--- config.mk ---
export PLATFORM = ihp-sg13g2
export DESIGN_NAME = sram_port_arbiter
export DESIGN_NICKNAME = d
export VERILOG_FILES = /design/src/rtl/sram_port_arbiter_pkg.sv /design/src/rtl/sram_prio_select.sv /design/src/rtl/sram_port_arbiter.sv
export SDC_FILE = /design/constraint.sdc
export NUM_CORES = 1
export LEC_CHECK = 0
export ABC_AREA = 1
export BUFFER_PORTS_ARGS = -buffer_cell sg13g2_buf_1
export CORE_MARGIN = 24
export CORE_UTILIZATION = 31
export CTS_CLUSTER_SIZE = 6
export DETAILED_ROUTE_END_ITERATION = 10
export PLACE_DENSITY = 0.89
export REMOVE_ABC_BUFFERS = 1
export SLEW_MARGIN = 10
export SYNTH_ARGS = -nofsm -noshare
export SYNTH_HDL_FRONTEND = slang
export SYNTH_SLANG_ARGS = --single-unit
--- constraint.sdc ---
create_clock -name clk -period 2.7 [get_ports clk]
set_clock_uncertainty 0.2 [all_clocks]
set_input_delay 0.27 -clock clk [delete_from_list [all_inputs] [get_ports clk]]
set_output_delay 0.27 -clock clk [all_outputs]
set_load 0.005 [all_outputs]
--- src/rtl/sram_port_arbiter_pkg.sv ---
// Shared CPU package: owner-state encoding and arbiter defaults used by the
// single-port SRAM arbiter and its grant-select sub-module.
package sram_port_arbiter_pkg;

    // Which requester was granted in the previous cycle (owns the SRAM read
    // data returning this cycle).
    typedef enum logic [1:0] {
        OWNER_NONE = 2'd0,
        OWNER_INST = 2'd1,
        OWNER_DATA = 2'd2
    } owner_e;

    // Consecutive denied fetch cycles tolerated before fetch is forced to win.
    localparam int STARVE_MAX_DEFAULT = 4;

    // Width of a counter that must hold values 0..max inclusive.
    function automatic int starve_cnt_width(input int max);
        return (max < 1) ? 1 : $clog2(max + 1);
    endfunction

endpackage : sram_port_arbiter_pkg

--- src/rtl/sram_prio_select.sv ---
// Grant selection between the fetch and memory-stage requesters. Data wins
// by default; fetch wins once it has been denied STARVE_MAX cycles in a row.
// Purely combinational; the two grants are one-hot or both zero.
module sram_prio_select #(
    parameter int CNT_W      = 3,
    parameter int STARVE_MAX = 4
) (
    input  logic             inst_req,
    input  logic             data_req,
    input  logic [CNT_W-1:0] starve_cnt,
    output logic             inst_gnt,
    output logic             data_gnt
);

    logic starved;

    assign starved = (starve_cnt == CNT_W'(STARVE_MAX));

    // Fixed data-over-inst priority with starvation override.
    // NOTE: every output gets a default at the top of the block so no path
    // leaves it unassigned; without that the tool would infer a latch.
    always_comb begin
        inst_gnt = 1'b0;
        data_gnt = 1'b0;
        if (inst_req && (starved || !data_req)) begin
            inst_gnt = 1'b1;
        end else if (data_req) begin
            data_gnt = 1'b1;
        end
    end

endmodule : sram_prio_select

--- src/rtl/sram_port_arbiter.sv ---
// Single-port SRAM arbiter for a CPU fetch port and a memory-stage port.
// Grants are decided combinationally in the request cycle and drive the SRAM
// directly; read data returns one cycle later, steered by the owner register.
module sram_port_arbiter
    import sram_port_arbiter_pkg::*;
#(
    parameter int ADDR_W     = 32,
    parameter int DATA_W     = 32,
    parameter int STARVE_MAX = STARVE_MAX_DEFAULT
) (
    input  logic              clk,
    input  logic              reset,

    input  logic              inst_req,
    input  logic [ADDR_W-1:0] inst_addr,
    output logic              inst_gnt,
    output logic              inst_rvalid,
    output logic [DATA_W-1:0] inst_rdata,

    input  logic              data_req,
    input  logic [ADDR_W-1:0] data_addr,
    input  logic [3:0]        data_wen,
    input  logic [DATA_W-1:0] data_wdata,
    output logic              data_gnt,
    output logic              data_rvalid,
    output logic [DATA_W-1:0] data_rdata,

    output logic              sram_en,
    output logic [3:0]        sram_wen,
    output logic [ADDR_W-1:0] sram_addr,
    output logic [DATA_W-1:0] sram_wdata,
    input  logic [DATA_W-1:0] sram_rdata
);

    localparam int CNT_W = starve_cnt_width(STARVE_MAX);

    logic [CNT_W-1:0] starve_cnt_q, starve_cnt_d;
    owner_e           owner_q, owner_d;
    logic             inst_req_eff, data_req_eff;

    // Requests are masked while in reset so no grant or SRAM access escapes.
    assign inst_req_eff = inst_req && !reset;
    assign data_req_eff = data_req && !reset;

    sram_prio_select #(
        .CNT_W      (CNT_W),
        .STARVE_MAX (STARVE_MAX)
    ) u_prio_select (
        .inst_req   (inst_req_eff),
        .data_req   (data_req_eff),
        .starve_cnt (starve_cnt_q),
        .inst_gnt   (inst_gnt),
        .data_gnt   (data_gnt)
    );

    // SRAM command mux: the granted requester drives the SRAM, idle is all-zero.
    always_comb begin
        sram_en    = 1'b0;
        sram_wen   = 4'b0000;
        sram_addr  = '0;
        sram_wdata = '0;
        if (inst_gnt) begin
            sram_en   = 1'b1;
            sram_addr = inst_addr;
        end else if (data_gnt) begin
            sram_en    = 1'b1;
            sram_wen   = data_wen;
            sram_addr  = data_addr;
            sram_wdata = data_wdata;
        end
    end

    // Next-state: starvation count saturates while fetch waits, clears otherwise;
    // owner records this cycle's grant for next cycle's completion.
    always_comb begin
        starve_cnt_d = '0;
        if (inst_req_eff && !inst_gnt) begin
            starve_cnt_d = (starve_cnt_q == CNT_W'(STARVE_MAX))
                         ? starve_cnt_q
                         : starve_cnt_q + CNT_W'(1);
        end

        owner_d = OWNER_NONE;
        if (inst_gnt) begin
            owner_d = OWNER_INST;
        end else if (data_gnt) begin
            owner_d = OWNER_DATA;
        end
    end

    // State registers with synchronous reset.
    // NOTE: sequential state uses non-blocking assignments so every register
    // samples pre-edge values regardless of statement order.
    always_ff @(posedge clk) begin
        if (reset) begin
            starve_cnt_q <= '0;
            owner_q      <= OWNER_NONE;
        end else begin
            starve_cnt_q <= starve_cnt_d;
            owner_q      <= owner_d;
        end
    end

    // Completion signalling: fixed one-cycle latency from grant. Gated by reset
    // so an access granted just before reset never reports completion.
    assign inst_rvalid = (owner_q == OWNER_INST) && !reset;
    assign data_rvalid = (owner_q == OWNER_DATA) && !reset;
    assign inst_rdata  = sram_rdata;
    assign data_rdata  = sram_rdata;

endmodule : sram_port_arbiter

# Word level (Yosys, flattened, before mapping)
# Index checks and enable logic that the tools add are counted.
[classes] bitwise_logic=1 shifts=0 n_reduce_logical=12 add_sub_neg=1 muxes=13 div_mod_pow=0 eq_ne=3 order_cmp=0 mul=0
[ops] op="$mux W32" n=4
[ops] op="$mux W4" n=2
[ops] op="$logic_and A1 B1 Y1" n=6
[ops] op="$mux W1" n=6
[ops] op="$reduce_or A2 Y1" n=2
[ops] op="$add A3 B1 Y3 const B" n=1
[ops] op="$eq A3 B3 Y1 const B" n=1
[ops] op="$logic_not A1 Y1" n=3
[ops] op="$eq A2 B1 Y1 const B" n=1
[ops] op="$eq A2 B2 Y1 const B" n=1
[ops] op="$mux W2" n=1
[ops] op="$logic_or A1 B1 Y1" n=1
[ops] op="$not A1 Y1" n=1
[word_totals] memories=0 mem_bits_rw=0 mem_bits_ro=0 word_cells=33 register_bits=5 latchBits=0

# Logic depth before layout (Yosys ltp)
# Gate-level depths: netlist of run 1.
[depth] word_depth=10 mapped_depth=9

# By module
# Synthesis of run 1 repeated with hierarchy kept, for this count alone.
[unflattened] hier_cells=247 hier_area_um2=2288.0
[by_module_without_submodules] module="sram_port_arbiter" cells_per_inst=239 instances=1 area_per_inst_um2=2208.1
[by_module_without_submodules] module="sram_prio_select" cells_per_inst=8 instances=1 area_per_inst_um2=79.8

# Worst setup path before layout of run 1
# Ideal clock, no wire load.
[synth_timing] kind="input port to output port" startpoint="in inst_req" endpoint="out sram_addr[22]" required_time_ns=2.230 n_path_buf=2 arrival_time_ns=0.793 stages=7 setup_slack_ns=1.437 path_cell_list="nor2b_1 > nand2_2 > buf_8 > inv_2 > buf_8 > nand2_1 > nand2_1"
[synth_via] elab_cells_between_ends=6 cone_classes="4 x mux; 2 x reduce/logical"
[synth_lines] element="from (decl)" line="sram_port_arbiter.sv:14" rtl="input logic inst_req,"
[synth_lines] element="$logic_and A1 B1 Y1" line="sram_port_arbiter.sv:42" rtl="assign inst_req_eff = inst_req && !reset;"
[synth_lines] element="$logic_and A1 B1 Y1" line="sram_prio_select.sv:25" rtl="if (inst_req && (starved || !data_req)) begin"
[synth_lines] element="$mux W1" line="sram_prio_select.sv:25"
[synth_lines] element="net inst_gnt" line="sram_port_arbiter.sv:16" rtl="output logic inst_gnt,"
[synth_lines] element="$mux W32" line="sram_port_arbiter.sv:62" rtl="if (inst_gnt) begin"
[synth_lines] element="to (decl)" line="sram_port_arbiter.sv:30" rtl="output logic [ADDR_W-1:0] sram_addr,"
# The timed path passes the listed nets, and every way through them passes these cells.

# Worst setup path after layout of run 1
[layout_timing] startpoint="reg starve_cnt_q[0]" endpoint="out sram_addr[24]"
[layout_via] elab_chain_cells=6 elab_cells_between_ends=7 cone_classes="1 x eq/ne; 4 x mux; 2 x reduce/logical"
[layout_lines] element="from (decl)" line="sram_port_arbiter.sv:37" rtl="logic [CNT_W-1:0] starve_cnt_q, starve_cnt_d;"
[layout_lines] element="from (signal assigned)" line="sram_port_arbiter.sv:99" rtl="starve_cnt_q <= starve_cnt_d;"
[layout_lines] element="$eq A3 B3 Y1 *" line="sram_prio_select.sv:17" rtl="assign starved = (starve_cnt == CNT_W'(STARVE_MAX));"
[layout_lines] element="$logic_or A1 B1 Y1 *" line="sram_prio_select.sv:25"
[layout_lines] element="$logic_and A1 B1 Y1 *" line="sram_prio_select.sv:25"
[layout_lines] element="$mux W1" line="sram_prio_select.sv:25"
[layout_lines] element="$mux W32" line="sram_port_arbiter.sv:65" rtl="end else if (data_gnt) begin"
[layout_lines] element="$mux W32 *" line="sram_port_arbiter.sv:62"
# Every way passes the cells marked *; elsewhere a longest branch is shown, timed or not.

==> results of run 1 <==
## worst register-to-register path, delay by kind of cell (launching register included)
| family | cells | stage delay [ps] |
|---|---|---|
| flip-flops | 1 | 190 |
| AND/OR/NAND/NOR | 5 | 380 |
| buffers and inverters | 2 | 190 |
## flip-flops by register name, indices dropped and copies added (netlist names)
| name | count |
|---|---|
| owner_q | 2 |
| starve_cnt_q | 3 |
## power groups by stage
stage,clock network [mW],logic [mW],registers [mW]
finish,0.0621,0.122,0.103
detailed placement,0,0.122,0.104
global placement,0,0.120,0.104
floorplan,0,0.0471,0.104
CTS,0.0633,0.123,0.103
global route,0.0667,0.136,0.104
## layout by cell type, fill, tap and decap left out, drive strengths merged
| master | synthesis | layout |
|---|---|---|
| buf | 79 | 199 |
| nand2 | 70 | 70 |
| nor2b | 38 | 38 |
| nand3 | 33 | 33 |
| inv | 7 | 8 |
| dfrbpq | 5 | 5 |
| tiehi | 1 | 5 |
| nor3 | 3 | 3 |
| nor2 | 3 | 3 |
| xor2 | 1 | 1 |
## kinds of logic (layout without fill, tap and decap cells)
| family | after synthesis | in the layout |
|---|---|---|
| AND/OR/NAND/NOR | 147 | 147 |
| buffers and inverters | 86 | 207 |
| flip-flops | 5 | 5 |
| XOR/XNOR | 1 | 1 |
| other | 1 | 5 |
## layout make-up
type / count / area [µm²]
clock buffers: 3 / 43.55
clock inverters: 1 / 5.443
fillers: 474 / 3645
inverters: 7 / 39.92
multi-input cells: 148 / 1230
flip-flops and latches: 5 / 244.9
tie cells: 5 / 36.29
repair buffers: 196 / 1422
## path summary, 6_finish.rpt
| path | start | endpoint | cells after the start | slack, ps |
|---|---|---|---|---|
| max | starve_cnt_q[0] | sram_addr[24] | 11 | 820 |
| max reg2reg | starve_cnt_q[0] | owner_q[1] | 7 | 1630 |
| min | starve_cnt_q[0] | starve_cnt_q[0] | 1 | 90 |
| min reg2reg | starve_cnt_q[0] | starve_cnt_q[0] | 1 | 90 |
## routing by layer
layer / vias to the layer above / GRT usage [%]
Metal1: 919 / -
Metal2: 788 / 19.12
Metal3: 50 / 13.78
Metal4: 30 / 0.1574
Metal5: - / 3.217
## stage by stage
step	std cells	power, mW	utilization (%)
after floorplan	165	0.1512	-
after global placement	361	0.2238	44.60
after detailed placement	361	0.2268	44.60
after CTS	365	0.2897	45.33
after global routing	365	0.3062	45.33
final	365	0.2873	45.33
==> qor.yml, run 1 <==
outcome:
  outcome: "completed"
clock_tree:
  cts_inserted_buffers: 3
  cts_resized: 0
  postCtsSetupBuffers: 0
  clk_latency_ps: 160
  ctsHoldBuffers: 0
  htree_levels: 1
  root_buffer: "buf_4"
  cts_tree: "built"
  cts.sinks: 5
  clk_pin_slew_ps: 30
  clockBufferDepth: 2
route:
  wl_metal3_um: 5113
  routed.top_layer: "Metal5"
  route.detailed.drc: 0
  drt_wl_total_um: 12300
  wl_metal4_um: 146
  dr.pass1.iters: 4
  num_vias: 1787
  via_per_inst: 4.896
  metal2_length_um: 5894
  ant_nets: 0
  wl_per_cell_um: 33.68
  first_iter_violations: 100
synth:
  yosys.area_share.simple_pct: 55.14
  synth_cell_types: 15
  synth_area_um2: 2204
  synth_top_cell_by_area: "buf_1"
  synth_comb_area_leader: "simple AND/OR/NAND/NOR gates"
  synthXorXnorAreaFrac_pct: 0.6584
  synth_warnings: 1
  synthMuxAreaShare_pct: 0
  ys_ff_latch: 5
  synth_top_area_share_pct: 22.06
  synthCells: 240
  ys_top_cells_by_area: "buf_1 22%, nand2_1 22%, nor2b_1 16%, nand3_1 14%, dfrbpq_1 11%"
  ys.flop_type: "dfrbpq_1"
  synthTopCellsByCount: "67 x buf_1, 67 x nand2_1, 38 x nor2b_1, 33 x nand3_1"
  yosysSeqAreaShare_pct: 11.11
  synth_compound_area_share_pct: 0
  avgSynthCellArea_um2: 9.185
placed_design:
  dp_slack_ps: 845.8
  place_congestion: 0.6309
  port-buffer-count: 176
  placed_cell_area_um2: 2974
  hpwl_um: 11460
final_layout:
  insertedDiodeCount: 0
  nets: 502
  area_growth_pct: 37.12
  fin_area_um2: 3023
  drive_above_1_share_pct: 2.192
pwr:
  p_int_uw: 206.4
  ir_drop_v: 0.0003634
  clock_power_share_pct: 21.6
  p_sw_share_pct: 28.06
  p_comb_share_pct: 42.4
  p_leak_nw: 232.4
  p_sw_uw: 80.60
  power_density_nw_per_um2: 95.04
  seq_power_share_pct: 36.0
worst_setup_path:
  path_delay_family: "buffers and inverters"
  critPathLaunchType: "register"
  slowest_stage: "dfrbpq_1"
  worstPathCellList: "nor2_2 > nand2_2 > nand2_1 > nand2_2 > buf_1 > inv_2 > buf_1 > buf_1 > nand2_1 > nand2_1 > buf_1"
  crit_top_cell: "buf_1"
  arrival_ps: 1410
  worst-path-buf-inv: 5
  critPathMaxFanout: 8
  max_stage_delay_ps: 190
  critPathKind: "register to output port"
  required_ps: 2230
  endpoint_kind: "output port"
die:
  coreArea_um2: 6668
  fp.dieW_um: 132.3
  tap_cells: 0
  num_rows: 21
  io_pins: 273
  start_util_pct: 33.06
  die_height_um: 132.3
  dieArea_um2: 17510
timing:
  fin_ws_ps: 820.8
  drv_fanout: 0
  slew-limit-headroom_pct: 86.35
  fin_tns_setup_ps: 0
  max_freq_ghz: 0.5321
  tightestPinTransition_ps: 342.3
  hold_viol: 0
  holdWs_ps: 87.19
  fin_crit_ps: 1879
  final_max_slew_viol_count: 0
  fin_crit_sh_pct: 69.60
  setup_viol: 0
  grt_setup_unrepaired: "false"
global_routing:
  grt_max_degree: 9
  grt_pass1_vias: 1906
  antenna_found_initial: 0
  grt_overflow_total: 0
  grt_usage_pct: 9.017
  grt_pass1_wl_um: 16100
job:
  max_cap_viol_count: 0
min_path:
  hp-class: "register to register"
No activity file was read; power rests on OpenSTA's default activity.
==> run 2, diff against run 1 <==
--- a/config.mk
+++ b/config.mk
@@ -8,10 +8,10 @@
 export ABC_AREA = 1
 export BUFFER_PORTS_ARGS = -buffer_cell sg13g2_buf_1
 export CORE_MARGIN = 24
-export CORE_UTILIZATION = 31
+export CORE_UTILIZATION = 26
 export CTS_CLUSTER_SIZE = 6
 export DETAILED_ROUTE_END_ITERATION = 10
-export PLACE_DENSITY = 0.89
+export PLACE_DENSITY = 0.79
 export REMOVE_ABC_BUFFERS = 1
 export SLEW_MARGIN = 10
 export SYNTH_ARGS = -nofsm -noshare
==> constraint.sdc (replaced) <==
create_clock -name clk -period 1.56 [get_ports clk]
set_clock_uncertainty 0.2 [all_clocks]
set_input_delay 0.156 -clock clk [delete_from_list [all_inputs] [get_ports clk]]
set_output_delay 0.156 -clock clk [all_outputs]
set_load 0.005 [all_outputs]
==> run 2 against run 1 <==
Combinational power is 82% higher. Critical endpoint is now sram_addr[9]. Via count increased by 2.1%. Highest routed layer unchanged. Cell area rose by 4.4%. Routed wire length decreased by 0.32%. Worst hold slack worse by 71 ps. Final cell count grew 2.5%. Sequential power up 74%. Clock power rose by 69%. Flip-flop and latch count is the same. Sequential share of layout area decreased by 0.34 points. Largest cell class unchanged.
==> qor.yml, run 2 (synthesis results as in run 1) <==
timing:
  hold_viol: 0
  setup_viol: 0
  final_max_slew_viol_count: 0
  fin_crit_ps: 1435
  fin_crit_sh_pct: 91.96
  max_freq_ghz: 0.6971
  tightestPinTransition_ps: 169.4
  slew-limit-headroom_pct: 93.24
  drv_fanout: 0
  grt_setup_unrepaired: "false"
  fin_tns_setup_ps: 0
final_layout:
  post-route-util_pct: 39.61
  insertedDiodeCount: 0
  nets: 511
  largest_register_ffs: 3
  regMostFlops: "starve_cnt_q"
  final_cell_mix: "190 x buf_1, 67 x nand2_1, 38 x nor2b_1"
  drive_above_1_share_pct: 6.150
  area_growth_pct: 43.21
  final_common_cell: "buf_1"
  top_regs: "starve_cnt_q: 3 flops, owner_q: 2 flops"
clock_tree:
  cts_inserted_buffers: 3
  cts_tree: "built"
  root_buffer: "buf_4"
  clk_pin_slew_ps: 30
  clk_latency_ps: 160
  htree_levels: 1
  clockBufferDepth: 2
  ctsHoldBuffers: 0
  cts.sinks: 5
die:
  io_pins: 273
  coreArea_um2: 7971
  die_height_um: 140.1
  fp.dieW_um: 140.1
  dieArea_um2: 19620
  num_rows: 23
  tap_cells: 0
  start_util_pct: 27.66
worst_setup_path:
  critPathKind: "register to output port"
  critPathLaunchType: "register"
  r2r_start: "starve_cnt_q[0]"
  r2r_slack_ps: 460
  max_stage_delay_ps: 200
  required_ps: 1200
  arrival_ps: 1080
  r2r-end: "owner_q[1]"
  endpoint_kind: "output port"
  reg2regPathDepth: 8
  critPathMaxFanout: 7
  path_delay_family: "simple AND/OR/NAND/NOR gates"
  worst-path-buf-inv: 3
  worstPathCellList: "nor2_2 > nand2_2 > nand2_1 > nand2_2 > buf_2 > buf_2 > nand3_1 > nand2_1 > buf_1"
  slowest_stage: "dfrbpq_1"
job:
  max_cap_viol_count: 0
route:
  drt_wl_total_um: 12260
  wl_per_cell_um: 32.77
  num_vias: 1825
  dr.pass1.iters: 4
  via_per_inst: 4.880
  ant_nets: 0
  first_iter_violations: 89
  route.detailed.drc: 0
min_path:
  hp-class: "input port to register"
  holdPathEnd: "starve_cnt_q[0]"
  min_from: "data_req"
  hold_depth: 3
placed_design:
  place_congestion: 0.6233
  hpwl_um: 11300
  port-buffer-count: 176
pwr:
  p_leak_nw: 311.2
  fin_total_pwr_uw: 506.5
  power_density_nw_per_um2: 160.4
  ir_drop_v: 0.001033
global_routing:
  use_metal2_pct: 16.31
  use_metal4_pct: 0
  grt_overflow_total: 0
  grt_usage_pct: 7.935
  grt-busiest-layer: "Metal2"
  antenna_found_initial: 0
  grt_pass1_vias: 1907
  grt_max_degree: 9
  gr-usage-metal3_pct: 12.90
  grt_pass1_wl_um: 15820
outcome:
  outcome: "completed"
-- run 2: through the flow --
step / std cells / worst slack (ps) / hold slack (ps) / area, µm²
floorplan: 165 / -334.6 / 56.25 / 1551
global placement: 368 / 207.4 / 67.88 / 3083
detailed placement: 368 / 169.5 / 86.62 / 3083
CTS: 372 / 24.59 / 15.99 / 3132
global route: 374 / 1.681 / 46.81 / 3157
finish: 374 / 125.5 / 16.63 / 3157
-- run 2: what timing repair did --
action,4_1_cts,5_1_grt
setup endpoints to repair,0,27
resized for setup,0,4
hold endpoints to repair,0,0
setup buffers,0,2
-- run 2: worst register-to-register path, delay by kind of cell (launching register included) --
family	cells	stage delay, ps
buffers and inverters	3	230
flip-flops	1	200
AND/OR/NAND/NOR	5	370
-- run 2: worst max path at each step --
stage | slack [ps] | cells after the start | start | to
global route | 2 | 9 | starve_cnt_q[0] | sram_addr[9]
CTS | 20 | 9 | starve_cnt_q[0] | sram_addr[26]
finish | 130 | 9 | starve_cnt_q[0] | sram_addr[9]
floorplan | -330 | 3 | data_req | sram_wdata[0]
global placement | 210 | 7 | data_req | sram_addr[11]
detailed placement | 170 | 8 | data_req | sram_wdata[29]
-- run 2: power breakdown --
group          internal (mW)  total [mW]  switching, mW
combinational          0.119       0.222          0.103
sequential             0.178       0.179        0.00151
clock                 0.0718       0.105         0.0331
-- run 2: metal layers --
metal / wire length, µm / vias to the layer above / share of wire [%]
Metal1: - / 940 / -
Metal5: 1012 / - / 8.3
Metal4: 164 / 33 / 1.3
Metal3: 5344 / 57 / 44
Metal2: 5735 / 795 / 47
-- run 2: cell type report --
cell class / instances / area (µm²)
repair buffers: 205 / 1557
clock inverters: 1 / 5.443
inverters: 7 / 39.92
fillers: 552 / 4814
clock buffers: 3 / 43.55
flip-flops and latches: 5 / 244.9
multi-input cells: 148 / 1230
tie cells: 5 / 36.29
==> run 3, diff against run 2 <==
==> constraint.sdc (replaced) <==
create_clock -name clk -period 1.56 [get_ports clk]
set_clock_uncertainty 0.2 [all_clocks]
set_input_delay 0.468 -clock clk [delete_from_list [all_inputs] [get_ports clk]]
set_output_delay 0.468 -clock clk [all_outputs]
set_load 0.005 [all_outputs]
==> run 3 against run 2 <==
The flow now finishes with violations (negative setup slack). Clock-buffer cell count unchanged. Worst hold slack improved by 120 ps. Die area unchanged. Maximum frequency decreased by 21%. Core utilization increased by 9.9 points. Non-clock buffer count increased by 19. Total power increased by 20%. Clock power about the same. Via count increased by 5.7%. Critical path type is now input port to output port. Cell area increased by 25%.
==> qor.yml, run 3 (synthesis results as in run 1) <==
worst_setup_path:
  critPathMaxFanout: 6
  slowest_stage: "nor2b_2"
  max_stage_delay_ps: 110
  endpoint_kind: "output port"
  crit_path_start: "inst_req"
  critPathKind: "input port to output port"
  crit_top_cell: "buf_8"
  critPathLaunchType: "input port"
  reg2regPathDepth: 8
  required_ps: 890
  r2r_slack_ps: 540
  worstPathCellList: "buf_1 > nor2b_2 > nand2_2 > buf_4 > buf_8 > buf_8 > nand3_1 > nand2_1 > buf_2"
  arrival_ps: 1150
  r2r-end: "owner_q[0]"
  cp-endpoint: "sram_addr[16]"
  r2r_start: "starve_cnt_q[0]"
route:
  ant_nets: 0
  drt_wl_total_um: 12940
  num_vias: 1929
  metal2_length_um: 6220
  wl_metal3_um: 5476
  wl_per_cell_um: 32.92
  via_per_inst: 4.908
  first_iter_violations: 100
  routed.top_layer: "Metal5"
  route.detailed.drc: 0
  dr.pass1.iters: 4
  wl_metal4_um: 221
final_layout:
  insertedDiodeCount: 0
  final_cell_mix: "140 x buf_1, 67 x nand2_1, 56 x buf_2"
  drive_above_1_share_pct: 31.04
  instances_no_fill: 393
  area_growth_pct: 79.09
  nets: 530
  final_common_cell: "buf_1"
  top_regs: "starve_cnt_q: 3 flops, owner_q: 2 flops"
  fin_area_um2: 3948
  largest_register_ffs: 3
  regMostFlops: "starve_cnt_q"
timing:
  grt_setup_unrepaired: "true"
  setup_viol: 71
  slew-limit-headroom_pct: 95.11
  drv_fanout: 0
  max_freq_ghz: 0.5506
  fin_ws_ps: -256.1
  final_max_slew_viol_count: 0
  hold_viol: 0
  tightestPinTransition_ps: 122.7
  fin_crit_sh_pct: 116.4
  fin_crit_ps: 1816
clock_tree:
  clk_latency_ps: 160
  cts_tree: "built"
  htree_levels: 1
  clockBufferDepth: 2
  clk_pin_slew_ps: 30
  root_buffer: "buf_4"
  cts_inserted_buffers: 3
  ctsHoldBuffers: 0
  cts.sinks: 5
pwr:
  p_leak_nw: 282.6
  power_density_nw_per_um2: 154.1
  fin_total_pwr_uw: 608.4
  ir_drop_v: 0.002353
global_routing:
  grt_pass1_wl_um: 16790
  grt_usage_pct: 8.422
  grt_pass1_vias: 2057
  grt_overflow_total: 0
  grt_max_degree: 9
  antenna_found_initial: 0
placed_design:
  dp_slack_ps: -347.0
  hpwl_um: 11670
  placed_cell_area_um2: 3309
  place_congestion: 0.6179
  numPlacedInstances: 384
  port-buffer-count: 176
min_path:
  hold_depth: 2
  hp-class: "register to register"
outcome:
  outcome: "complete, but fails checks"
  violations: "negative setup slack"
die:
  num_rows: 23
  io_pins: 273
  fp.dieW_um: 140.1
  dieArea_um2: 19620
  tap_cells: 0
  die_height_um: 140.1
  start_util_pct: 27.66
  coreArea_um2: 7971
job:
  max_cap_viol_count: 0
## run 3: changes by cell type in the layout (fill, tap and decap cells not counted), moves of 4 or more
cell	before	now
nor2b_1	38	9
buf_8	1	19
buf_1	190	140
buf_2	9	56
nor2b_2	0	29
buf_16	0	4
## run 3: worst min-delay path by stage
| stage | start | endpoint | slack (ps) |
|---|---|---|---|
| global placement | starve_cnt_q[1] | starve_cnt_q[1] | 120 |
| CTS | starve_cnt_q[1] | starve_cnt_q[1] | 140 |
| global route | starve_cnt_q[1] | starve_cnt_q[1] | 170 |
| floorplan | starve_cnt_q[0] | starve_cnt_q[0] | 60 |
| finish | starve_cnt_q[1] | starve_cnt_q[1] | 130 |
| detailed placement | starve_cnt_q[1] | starve_cnt_q[1] | 130 |
## run 3: worst max-delay path, delay by kind of cell
family        cells  cell delay, ps
simple gates      4             280
buf+inv           5             400
## run 3: power breakdown
part           total, mW  internal [mW]  switching [mW]
Sequential         0.179          0.178         0.00125
Clock              0.107         0.0719          0.0347
Combinational      0.323          0.199           0.124
## run 3: cell type report
| cell class | instances | area [µm²] |
|---|---|---|
| tie cells | 5 | 36.29 |
| multi-input cells | 148 | 1335 |
| clock inverters | 1 | 5.443 |
| flip-flops and latches | 5 | 244.9 |
| inverters | 7 | 56.25 |
| clock buffers | 3 | 43.55 |
| fillers | 504 | 4023 |
| repair buffers | 224 | 2226 |
## run 3: timing repair
item / CTS / global route
setup endpoints to repair: 71 / 71
pin swaps: 3 / 2
setup buffers: 4 / 1
gates resized for setup: 72 / 45
endpoints found under the hold margin: 0 / 0
## run 3: metal layers
metal | GRT usage [%] | vias up
Metal5 | 2.545 | -
Metal4 | 0 | 32
Metal3 | 13.46 | 67
Metal2 | 17.82 | 851
Metal1 | - | 979
## run 3: stage by stage
stage / hold slack (ps) / utilization [%] / TNS, ps
after detailed placement: 127.5 / 41.52 / -21310
after CTS: 136.9 / 46.69 / -16200
final: 131.8 / 49.53 / -15520
after global placement: 120.4 / 41.52 / -19340
after global routing: 167.7 / 49.53 / -19410
after floorplan: 56.25 / - / -53030
